`src/rtl/imem_pkg.sv`:
```
// Shared definitions for the instruction-memory port arbiter, the fetch unit and the loader.
package imem_pkg;

   typedef enum logic [1:0] {
      ST_ARB    = 2'd0,
      ST_LOCKED = 2'd1,
      ST_YIELD  = 2'd2
   } state_e;

   localparam logic OWNER_FETCH  = 1'b0;
   localparam logic OWNER_LOADER = 1'b1;

   // Response tag captured on accept and consumed one cycle later
   typedef struct packed {
      logic valid;
      logic owner;
      logic err;
      logic wr;
   } rsp_tag_t;

   function automatic int unsigned idx_w(input int unsigned depth);
      return $clog2(depth);
   endfunction

endpackage

```
`src/rtl/imem_addr_check.sv`:
```
// Byte address to word index, flagging misaligned or out-of-range addresses.
module imem_addr_check
   import imem_pkg::*;
#(
   parameter  int unsigned ADDR_W = 32,
   parameter  int unsigned DEPTH  = 1024,
   localparam int unsigned IDX_W  = idx_w(DEPTH)
) (
   input  logic [ADDR_W-1:0] addr,
   output logic [IDX_W-1:0]  idx,
   output logic              err
);

   logic [ADDR_W-3:0] word;

   always_comb begin
      word = addr[ADDR_W-1:2];
      idx  = word[IDX_W-1:0];
      err  = (addr[1:0] != 2'b00) || (word >= (ADDR_W-2)'(DEPTH));
   end

endmodule

```
`src/rtl/imem_port_arbiter.sv`:
```
// Round-robin arbiter sharing one synchronous instruction memory between fetch and loader,
// with a bounded loader lock and a one-cycle tagged response path.
module imem_port_arbiter
   import imem_pkg::*;
#(
   parameter  int unsigned ADDR_W   = 32,
   parameter  int unsigned DATA_W   = 32,
   parameter  int unsigned DEPTH    = 1024,
   parameter  int unsigned MAX_LOCK = 64,
   localparam int unsigned IDX_W    = idx_w(DEPTH)
) (
   input  logic              clk,
   input  logic              rst_n,
   input  logic              f_req_valid,
   output logic              f_req_ready,
   input  logic [ADDR_W-1:0] f_req_addr,
   output logic              f_rsp_valid,
   output logic [DATA_W-1:0] f_rsp_data,
   output logic              f_rsp_err,
   input  logic              l_req_valid,
   output logic              l_req_ready,
   input  logic              l_req_wr,
   input  logic [ADDR_W-1:0] l_req_addr,
   input  logic [DATA_W-1:0] l_req_wdata,
   input  logic              l_lock,
   output logic              l_rsp_valid,
   output logic [DATA_W-1:0] l_rsp_data,
   output logic              l_rsp_err,
   output logic              mem_en,
   output logic              mem_wr,
   output logic [IDX_W-1:0]  mem_addr,
   output logic [DATA_W-1:0] mem_wdata,
   input  logic [DATA_W-1:0] mem_rdata
);

   localparam int unsigned LOCK_W = idx_w(MAX_LOCK + 1);

   state_e            state_q, state_d;
   logic              last_grant_q, last_grant_d;
   logic [LOCK_W-1:0] lock_cnt_q, lock_cnt_d;
   rsp_tag_t          tag_q, tag_d;

   logic              grant_f, grant_l;
   logic [IDX_W-1:0]  f_idx, l_idx, acc_idx;
   logic              f_err, l_err, acc_err, accept, rd_ok;

   imem_addr_check #(.ADDR_W(ADDR_W), .DEPTH(DEPTH)) u_f_check (
      .addr (f_req_addr),
      .idx  (f_idx),
      .err  (f_err)
   );

   imem_addr_check #(.ADDR_W(ADDR_W), .DEPTH(DEPTH)) u_l_check (
      .addr (l_req_addr),
      .idx  (l_idx),
      .err  (l_err)
   );

   // Grant selection, lock sequencing and round-robin pointer
   always_comb begin
      state_d      = state_q;
      last_grant_d = last_grant_q;
      lock_cnt_d   = lock_cnt_q;
      grant_f      = 1'b0;
      grant_l      = 1'b0;
      unique case (state_q)
         ST_ARB: begin
            if (f_req_valid && l_req_valid) begin
               grant_f = (last_grant_q == OWNER_LOADER);
               grant_l = !grant_f;
            end else begin
               grant_f = f_req_valid;
               grant_l = l_req_valid;
            end
            if (l_lock) begin
               state_d    = ST_LOCKED;
               lock_cnt_d = '0;
            end
         end
         ST_LOCKED: begin
            grant_l    = l_req_valid;
            lock_cnt_d = lock_cnt_q + LOCK_W'(1);
            if (!l_lock) begin
               state_d = ST_ARB;
            end else if (lock_cnt_q == LOCK_W'(MAX_LOCK - 1)) begin
               state_d = ST_YIELD;
            end
         end
         ST_YIELD: begin
            grant_f    = f_req_valid;
            grant_l    = !f_req_valid && l_req_valid;
            lock_cnt_d = '0;
            state_d    = l_lock ? ST_LOCKED : ST_ARB;
         end
         default: state_d = ST_ARB;
      endcase
      if (grant_f) begin
         last_grant_d = OWNER_FETCH;
      end else if (grant_l) begin
         last_grant_d = OWNER_LOADER;
      end
   end

   // Memory strobes from the granted request; bad addresses never reach the memory
   always_comb begin
      accept    = grant_f || grant_l;
      acc_err   = grant_f ? f_err : l_err;
      acc_idx   = grant_f ? f_idx : l_idx;
      mem_en    = accept && !acc_err;
      mem_wr    = mem_en && grant_l && l_req_wr;
      mem_addr  = mem_en ? acc_idx : '0;
      mem_wdata = mem_wr ? l_req_wdata : '0;
      tag_d       = '0;
      tag_d.valid = accept;
      tag_d.owner = grant_l ? OWNER_LOADER : OWNER_FETCH;
      tag_d.err   = acc_err;
      tag_d.wr    = grant_l && l_req_wr;
   end

   always_comb begin
      f_req_ready = grant_f;
      l_req_ready = grant_l;
      rd_ok       = tag_q.valid && !tag_q.err && !tag_q.wr;
      f_rsp_valid = tag_q.valid && (tag_q.owner == OWNER_FETCH);
      l_rsp_valid = tag_q.valid && (tag_q.owner == OWNER_LOADER);
      f_rsp_err   = f_rsp_valid && tag_q.err;
      l_rsp_err   = l_rsp_valid && tag_q.err;
      f_rsp_data  = (f_rsp_valid && rd_ok) ? mem_rdata : '0;
      l_rsp_data  = (l_rsp_valid && rd_ok) ? mem_rdata : '0;
   end

   always_ff @(posedge clk or negedge rst_n) begin
      if (!rst_n) begin
         state_q      <= ST_ARB;
         last_grant_q <= OWNER_LOADER;
         lock_cnt_q   <= '0;
         tag_q        <= '0;
      end else begin
         state_q      <= state_d;
         last_grant_q <= last_grant_d;
         lock_cnt_q   <= lock_cnt_d;
         tag_q        <= tag_d;
      end
   end

endmodule

```
`config.mk`:
```
export PLATFORM = ihp-sg13g2
export DESIGN_NAME = imem_port_arbiter
export DESIGN_NICKNAME = d
export VERILOG_FILES = /design/src/rtl/imem_pkg.sv /design/src/rtl/imem_addr_check.sv /design/src/rtl/imem_port_arbiter.sv
export SDC_FILE = /design/constraint.sdc
export NUM_CORES = 1
export LEC_CHECK = 0
export BUFFER_PORTS_ARGS = -buffer_cell sg13g2_buf_4
export CORE_MARGIN = 20
export CORE_UTILIZATION = 38
export DETAILED_ROUTE_END_ITERATION = 6
export PLACE_DENSITY = 0.92
export SKIP_CTS_REPAIR_TIMING = 1
export SLEW_MARGIN = 20
export SYNTH_ARGS = -nofsm -noshare
export SYNTH_HDL_FRONTEND = slang
export SYNTH_SLANG_ARGS = --single-unit
```
`constraint.sdc`:
```
create_clock -name clk -period 1.9 [get_ports clk]
set_clock_uncertainty 0.1 [all_clocks]
set_input_delay 0.19 -clock clk [delete_from_list [all_inputs] [get_ports clk]]
set_output_delay 0.19 -clock clk [all_outputs]
set_load 0.03 [all_outputs]
```
==> Word level (Yosys, flattened, before mapping) <==
Index checks and enable logic that the tools add are counted.
Widths: inputs -> output; s select.
{ "word_totals": {"output_inout_bits": 114, "ff_bits": 14, "wordCells": 65, "in_bits": 134} }
{ "classes": {"order_cmp": 2, "muxes": 20, "n_eq_ne": 5, "add_sub_neg": 1, "n_reduce_logical": 29, "bitwise_logic": 1} }
{ "op_table": {"columns": ["op", "count"], "rows": [
  ["$mux 32", 3],
  ["$ge 30x11->1 const B", 2],
  ["$pmux 7 s3", 1],
  ["$mux 10", 2],
  ["$logic_and 1x1->1", 14],
  ["$add 7x1->7 const B", 1],
  ["$eq 7x6->1 const B", 1],
  ["$mux 1", 7],
  ["$mux 7", 1],
  ["$mux 2", 3],
  ["$pmux 2 s3", 1],
  ["$reduce_bool 2->1", 3],
  ["$logic_not 1->1", 5],
  ["$reduce_and 2->1", 2],
  ["$logic_or 1x1->1", 3],
  ["$ne 3x3->1 const B", 1],
  ["$pmux 1 s3", 1],
  ["$reduce_bool 3->1", 1],
  ["$eq 2x1->1 const B", 1],
  ["$eq 2x2->1 const B", 1],
  ["$logic_not 2->1", 1],
  ["$ne 2x2->1 const B", 1],
  ["$pmux 1 s2", 1],
  ["$not 1->1", 1]
]} }

==> Logic depth before layout (Yosys ltp) <==
Gate-level depths: netlist of the first run.
{ "logic_depth": {"ltp_word": 9, "depth_mapped": 8} }

==> Modules after synthesis <==
From an unflattened synthesis of the first run, not the netlist that was laid out.
{ "hier_totals": {"cells_unflattened": 330, "area_unflattened_um2": 3822.7} }
{ "modules_own_cells": {"columns": ["module", "cells_per_inst", "seq_area_each_um2", "area_per_inst_um2", "instances"], "rows": [
  ["imem_port_arbiter", 296, 685.8, 3423.5, 1],
  ["imem_addr_check", 17, 0.0, 199.6, 2]
]} }

==> Worst setup path after synthesis of the first run <==
No wires, ideal clock.
{ "synth_path": {"kind": "input -> output", "start": "input l_req_addr[29]", "end": "output mem_addr[4]", "arrival_ns": 1.150, "stages": 6, "setup_slack_ns": 0.460, "n_path_buf": 2, "cell_sequence": "nor4_2 > and4_1 > nand4_1 > buf_4 > buf_4 > a221oi_1"} }
{ "synth_via": {"elab_chain_cells": 6} }
{ "synth_lines": {"columns": ["item", "line_no", "text"], "rows": [
  ["from (decl)", "imem_port_arbiter.sv:23", "input logic [ADDR_W-1:0] l_req_addr,"],
  ["$ge 30x11->1", "imem_addr_check.sv:19", "err = (addr[1:0] != 2'b00) || (word >= (ADDR_W-2)'(DEPTH));"],
  ["$logic_or 1x1->1", "imem_addr_check.sv:19", null],
  ["$mux 1", "imem_port_arbiter.sv:107", "acc_err = grant_f ? f_err : l_err;"],
  ["$logic_not 1->1", "imem_port_arbiter.sv:109", "mem_en = accept && !acc_err;"],
  ["$logic_and 1x1->1", "imem_port_arbiter.sv:109", null],
  ["$mux 10", "imem_port_arbiter.sv:111", "mem_addr = mem_en ? acc_idx : '0;"],
  ["to (decl)", "imem_port_arbiter.sv:31", "output logic [IDX_W-1:0] mem_addr,"]
]} }
Every way passes these cells.

==> Worst setup path in the final report of the first run <==
{ "layout_path": {"start": "register state_q[1]", "end": "output mem_addr[8]"} }
{ "layout_via": {"elab_chain_cells": 6} }
{ "layout_lines": {"columns": ["item", "line_no", "text"], "rows": [
  ["from (decl)", "imem_port_arbiter.sv:38", "state_e state_q, state_d;"],
  ["from (signal assigned)", "imem_port_arbiter.sv:139", "state_q <= state_d;"],
  ["$eq 2x2->1 or $logic_not 2->1 (tied branches)", "imem_port_arbiter.sv:66", "unique case (state_q)"],
  ["$pmux 1 s2", "imem_port_arbiter.sv:66", null],
  ["$mux 1", "imem_port_arbiter.sv:107", null],
  ["$logic_not 1->1", "imem_port_arbiter.sv:109", null],
  ["$logic_and 1x1->1", "imem_port_arbiter.sv:109", null],
  ["$mux 10 *", "imem_port_arbiter.sv:111", null]
]} }
Every way passes the cells marked *; elsewhere a longest branch is shown, timed or not.

==> results.py, run 1 <==
metrics = {
    "status": {
        "status": "completed",
    },
    "placed_design": {
        "dpl.hpwl_mm": 14.1,
        "place_ws_ps": 224,
        "numPortBuffers": 247,
        "place_inst": 533,
        "gp_congestion": 0.686,
    },
    "cts": {
        "path_clk_slew_ps": 50,
        "clock_latency_ps": 170,
        "numCtsBuffers": 3,
        "clock-root-buffer": "buf_4",
        "ctsLongestPathBuffers": 2,
        "cts_max_level": 1,
        "cts_tree": "done",
        "cts.sinks": 14,
    },
    "setup_path": {
        "path_class": "reg2out",
        "startpoint_type": "flop",
        "critPathArrivalTime_ps": 1480,
        "cp-end-kind": "primary output",
        "required_ps": 1610,
        "critPathMaxFanout": 8,
    },
    "yosys": {
        "ys_seq_elements": 14,
        "avgSynthCellArea_um2": 11.0,
        "synth_top_area_cell": "dfrbpq_1",
        "yosysUniqueCellTypes": 24,
        "synth_flop_cell": "dfrbpq_1",
        "yosysTopAreaCellShare_pct": 22.3,
        "ys_seq_area_share_pct": 22.3,
        "yosys_warnings": 1,
        "synth_area_mm2": 0.00308,
        "syn_inst": 281,
        "synthTopCellsByArea": "dfrbpq_1 (22%), and2_1 (22%), nor3_1 (11%), inv_1 (6.4%), nand2_1 (5.9%)",
        "syn_nets": 415,
        "ys_top_cells_by_count": "and2_1 (74), nor3_1 (39), inv_1 (36), nand2_1 (25), buf_1 (16)",
        "yosysMostFrequentCell": "and2_1",
    },
    "detailed_routing": {
        "dr_wl_metal4_um": 189,
        "first_pass_iters": 4,
        "drt_iter0_drc": 192,
        "wl_mm": 15.2,
        "metal2Wirelength_mm": 7.12,
        "drtAntennaViolNets": 0,
        "drc": 0,
        "num_vias": 2713,
        "wl_per_cell_um": 28.2,
        "vias_per_cell": 5.04,
        "wl_metal3_mm": 7.85,
    },
    "die": {
        "tapcell.inserted": 0,
        "die_y_um": 130,
        "core_mm2": 0.00780,
        "rows": 23,
        "initial_core_util_pct": 39.5,
        "die_x_um": 130,
        "num_io_pins": 248,
        "die-area_mm2": 0.0169,
    },
    "final_layout": {
        "stdcell_count": 538,
        "drive_gt1_share_pct": 48.7,
        "diodes": 0,
        "synthToLayoutAreaGrowth_pct": 119,
        "final_nets": 674,
    },
    "sta": {
        "setup_viol": 0,
        "setup_slack_ps": 133,
        "whs_ps": 70.8,
        "worst_pin_slew_ps": 285,
        "finalCritPeriodShare_pct": 93.0,
        "final_hold_viol_count": 0,
        "fmax_mhz": 566,
        "drv_fanout": 0,
        "period_needed_ps": 1770,
        "maxSlewHeadroom_pct": 88.6,
        "report.final.slew_viol_count": 0,
        "setup_tns_ps": 0,
    },
    "power": {
        "powerDensity_mw_per_mm2": 118,
        "power_mw": 0.797,
        "leakagePower_nw": 153,
        "peakVddDrop_mv": 1.22,
    },
    "global_route": {
        "grt_use_total_pct": 11.9,
        "grt_max_degree": 9,
        "antenna_found_initial": 0,
        "grt_pass1_vias": 2693,
        "globalRouteOverflowTotal": 0,
        "grt_pass1_wl_mm": 21.7,
    },
    "hold_path": {
        "hold_class": "in2reg",
    },
    "job": {
        "drv_cap": 0,
    },
}
power by group:
part | switching, mW | internal (mW)
clock network | 0.0561 | 0.0582
logic | 0.0908 | 0.162
registers | 0.0131 | 0.417
worst max-delay path, stage by stage (launching register included):
cell and delay (ps):
dfrbpq_1 250, nand3b_1 100, nand2_1 130, inv_2 100, nand4_1 190, buf_2 170
a221oi_1 190, buf_4 160
state kept, by name, indices dropped and copies added (netlist names):
signal,cells
state_q,2
lock_cnt_q,7
tag_q,4
last_grant_q,1
per-stage QoR:
step	util [%]	cell area [um^2]
floorplan	-	3080
global placement	85.6	6680
detailed placement	85.6	6680
CTS	86.1	6720
global route	86.3	6740
finish	86.3	6740
kinds of logic (layout without fill, tap and decap cells):
logic type,count (synthesis),in the layout,share of synthesized area (%)
and+or+nand+nor,176,176,53.5
buffers and inverters,61,318,13.2
AOI/OAI and AO/OA,29,29,10.5
xor gates and xnor gates,1,1,0.471
DFF,14,14,22.3
layout by cell type (no fill, tap or decap), types with 4 or more instances in the layout:
| master | Yosys | routed |
|---|---|---|
| buf_4 | 3 | 250 |
| and2_1 | 74 | 74 |
| nor3_1 | 39 | 39 |
| inv_1 | 36 | 36 |
| buf_1 | 16 | 27 |
| nand2_1 | 25 | 25 |
| dfrbpq_1 | 14 | 14 |
| o21ai_1 | 11 | 11 |
| nor2_1 | 10 | 10 |
| a221oi_1 | 10 | 10 |
| nand3_1 | 7 | 7 |
| nor4_2 | 6 | 6 |
| a21oi_1 | 6 | 6 |
| nor4_1 | 4 | 4 |
per-layer routing:
metal / vias up / share of wire [%] / GRT usage (%)
Metal1: 1442 / - / -
Metal2: 1231 / 47 / 27.1
Metal3: 40 / 52 / 21.1
Metal4: 0 / 1.2 / 0.138
Metal5: - / 0 / 0
worst paths after layout:
path,from,end,slack [ps],cells past startpoint
setup reg to reg,state_q[1],tag_q[1],650,6
min in group asynchronous,rst_n,state_q[0],130,1
setup / recovery,state_q[1],mem_addr[8],130,7
hold reg to reg,last_grant_q,last_grant_q,210,1
max in group asynchronous,rst_n,lock_cnt_q[4],1300,2
hold / removal,l_lock,state_q[0],70,2
layout make-up:
type	instances	area, um^2
Multi-Input combinational cell	206	1990
Inverter	38	210
Clock buffer	3	43.5
Sequential cell	14	686
Timing Repair Buffer	277	3810
Fill cell	284	1070
Power figures use the tool's default switching activity.
==> run 2, diff against run 1 <==
- CORE_UTILIZATION: 38 -> 42
- SYNTH_HIERARCHICAL: default -> 1
==> run 2 against run 1 <==
Against the previous run:
- wire length grew 6.0%
- via count grew 8.6%
- sequential cell count did not move
==> results.py, run 2 <==
metrics = {
    "yosys": {
        "yosysTopAreaCellShare_pct": 17.9,
        "yosysUniqueCellTypes": 30,
        "syn_inst": 330,
        "synth_top_area_cell": "dfrbpq_1",
        "yosysMostFrequentCell": "and2_1",
        "ys_seq_area_share_pct": 17.9,
        "ys_top_cells_by_count": "and2_1 (74), inv_1 (51), buf_1 (27), nor4_1 (26), nand4_1 (16)",
        "yosys_warnings": 5,
        "avgSynthCellArea_um2": 11.6,
        "synth_area_mm2": 0.00382,
        "ys_seq_elements": 14,
        "syn_nets": 464,
        "synth_flop_cell": "dfrbpq_1",
        "synthTopCellsByArea": "dfrbpq_1 (18%), and2_1 (18%), nor4_2 (8.0%), nor4_1 (7.4%), inv_1 (7.3%)",
    },
    "detailed_routing": {
        "drtAntennaViolNets": 0,
        "drt_iter0_drc": 183,
        "wl_per_cell_um": 28.2,
        "dr_wl_metal4_um": 405,
        "num_vias": 2946,
        "metal2Wirelength_mm": 7.75,
        "drc": 0,
        "vias_per_cell": 5.17,
        "first_pass_iters": 7,
        "wl_metal3_mm": 7.92,
        "wl_mm": 16.1,
    },
    "die": {
        "initial_core_util_pct": 44.3,
        "core_mm2": 0.00862,
        "die_x_um": 135,
        "die_y_um": 135,
        "num_io_pins": 248,
        "die-area_mm2": 0.0183,
        "rows": 24,
        "tapcell.inserted": 0,
    },
    "setup_path": {
        "cp-end-kind": "primary output",
        "worstSetupEndpoint": "mem_wdata[16]",
        "r2r_end": "lock_cnt_q[5]",
        "path_class": "in2out",
        "required_ps": 1610,
        "startpoint_type": "primary input",
        "rrSetupSlack_ps": 830,
        "critPathMaxFanout": 7,
        "rr_worst_depth": 3,
        "crit_start": "l_req_addr[20]",
        "critPathArrivalTime_ps": 1460,
        "r2r-start": "lock_cnt_q[0]",
    },
    "sta": {
        "setup_tns_ps": 0,
        "maxSlewHeadroom_pct": 88.6,
        "drv_fanout": 0,
        "setup_viol": 0,
        "report.final.slew_viol_count": 0,
        "rsz0062_at_grt": "no",
        "period_needed_ps": 1750,
        "whs_ps": 100,
        "fmax_mhz": 571,
        "finalCritPeriodShare_pct": 92.1,
        "final_hold_viol_count": 0,
        "worst_pin_slew_ps": 286,
    },
    "final_layout": {
        "fillers": 343,
        "largest_reg_flops": 7,
        "drive_gt1_share_pct": 47.0,
        "final_cell_mix": "buf_4 (250), and2_1 (74), inv_1 (51)",
        "layout_commonest_cell": "buf_4",
        "final_nets": 706,
        "synthToLayoutAreaGrowth_pct": 88.5,
        "top_regs": "lock_cnt_q x7, tag_q x4, state_q x2",
        "utilization_pct": 83.6,
        "diodes": 0,
        "stdcell_count": 570,
        "regMostFlops": "lock_cnt_q",
    },
    "power": {
        "peakVddDrop_mv": 1.74,
        "power_mw": 0.936,
        "leakagePower_nw": 173,
        "powerDensity_mw_per_mm2": 130,
    },
    "placed_design": {
        "place_inst": 567,
        "numPortBuffers": 247,
        "gp_congestion": 0.646,
        "dpl.hpwl_mm": 14.8,
    },
    "global_route": {
        "grt_pass1_wl_mm": 22.6,
        "grt_max_degree": 9,
        "grt_pass1_vias": 2939,
        "antenna_found_initial": 0,
        "globalRouteOverflowTotal": 0,
        "grt_use_total_pct": 11.5,
    },
    "cts": {
        "ctsLongestPathBuffers": 2,
        "path_clk_slew_ps": 40,
        "clock-root-buffer": "buf_4",
        "cts.sinks": 14,
        "cts_tree": "done",
        "clock_latency_ps": 170,
        "cts_max_level": 1,
        "numCtsBuffers": 3,
    },
    "hold_path": {
        "hold_class": "in2reg",
    },
    "job": {
        "drv_cap": 0,
    },
    "status": {
        "status": "completed",
    },
}
-- run 2: cell count changes after synthesis, sizes merged, moves of 11 or more --
cell / change
nor3: -35
nor4: +30
buf: +25
nand2: -20
inv: +14
nand4: +13
a21o: +11
-- run 2: cell type report --
cell class | instances | area, um^2 | share of cell area (%)
Sequential cell | 14 | 686 | 9.52
Multi-Input combinational cell | 216 | 2330 | 32.3
Clock buffer | 3 | 43.5 | 0.604
Inverter | 52 | 288 | 4.00
Timing Repair Buffer | 285 | 3860 | 53.6
-- run 2: how the worst min path moves through the flow --
stage / from / cells past startpoint / endpoint
global placement: last_grant_q / 1 / last_grant_q
floorplan: l_lock / 2 / state_q[0]
finish: l_lock / 3 / state_q[0]
detailed placement: last_grant_q / 1 / last_grant_q
global route: l_lock / 3 / state_q[0]
CTS: l_lock / 3 / state_q[0]
-- run 2: kinds of logic after synthesis --
| logic type | synth area share (%) |
|---|---|
| AO/OA/AOI/OAI | 11.3 |
| flip-flops | 17.9 |
| buffers and inverters | 21.2 |
| XOR/XNOR | 0.380 |
| AND/OR/NAND/NOR | 49.2 |
-- run 2: metal layers --
metal | up-vias | share of wire [%] | global-route usage [%]
Metal2 | 1294 | 48 | 27.7
Metal5 | - | 0 | 0
Metal1 | 1583 | - | -
Metal3 | 69 | 49 | 19.2
Metal4 | 0 | 2.5 | 0
-- run 2: through the flow --
stage / area (um^2) / setup slack [ps]
5_1_grt: 7210 / 56.5
3_5_place_dp: 7160 / 160
6_report: 7210 / 150
4_1_cts: 7210 / 158
2_1_floorplan: 3820 / 224
3_3_place_gp: 7160 / 268
-- run 2: power breakdown --
part | internal (mW) | switching (mW) | total, mW
Clock | 0.0582 | 0.0554 | 0.114
Sequential | 0.418 | 0.0169 | 0.434
Combinational | 0.221 | 0.166 | 0.388
Total | 0.697 | 0.239 | 0.936
-- run 2: critical path, cell delays in order --
cell	delay [ps]
buf_4	60
nor4_2	160
nand4_1	150
or4_1	220
buf_1	130
buf_1	190
nor4_1	200
buf_4	160
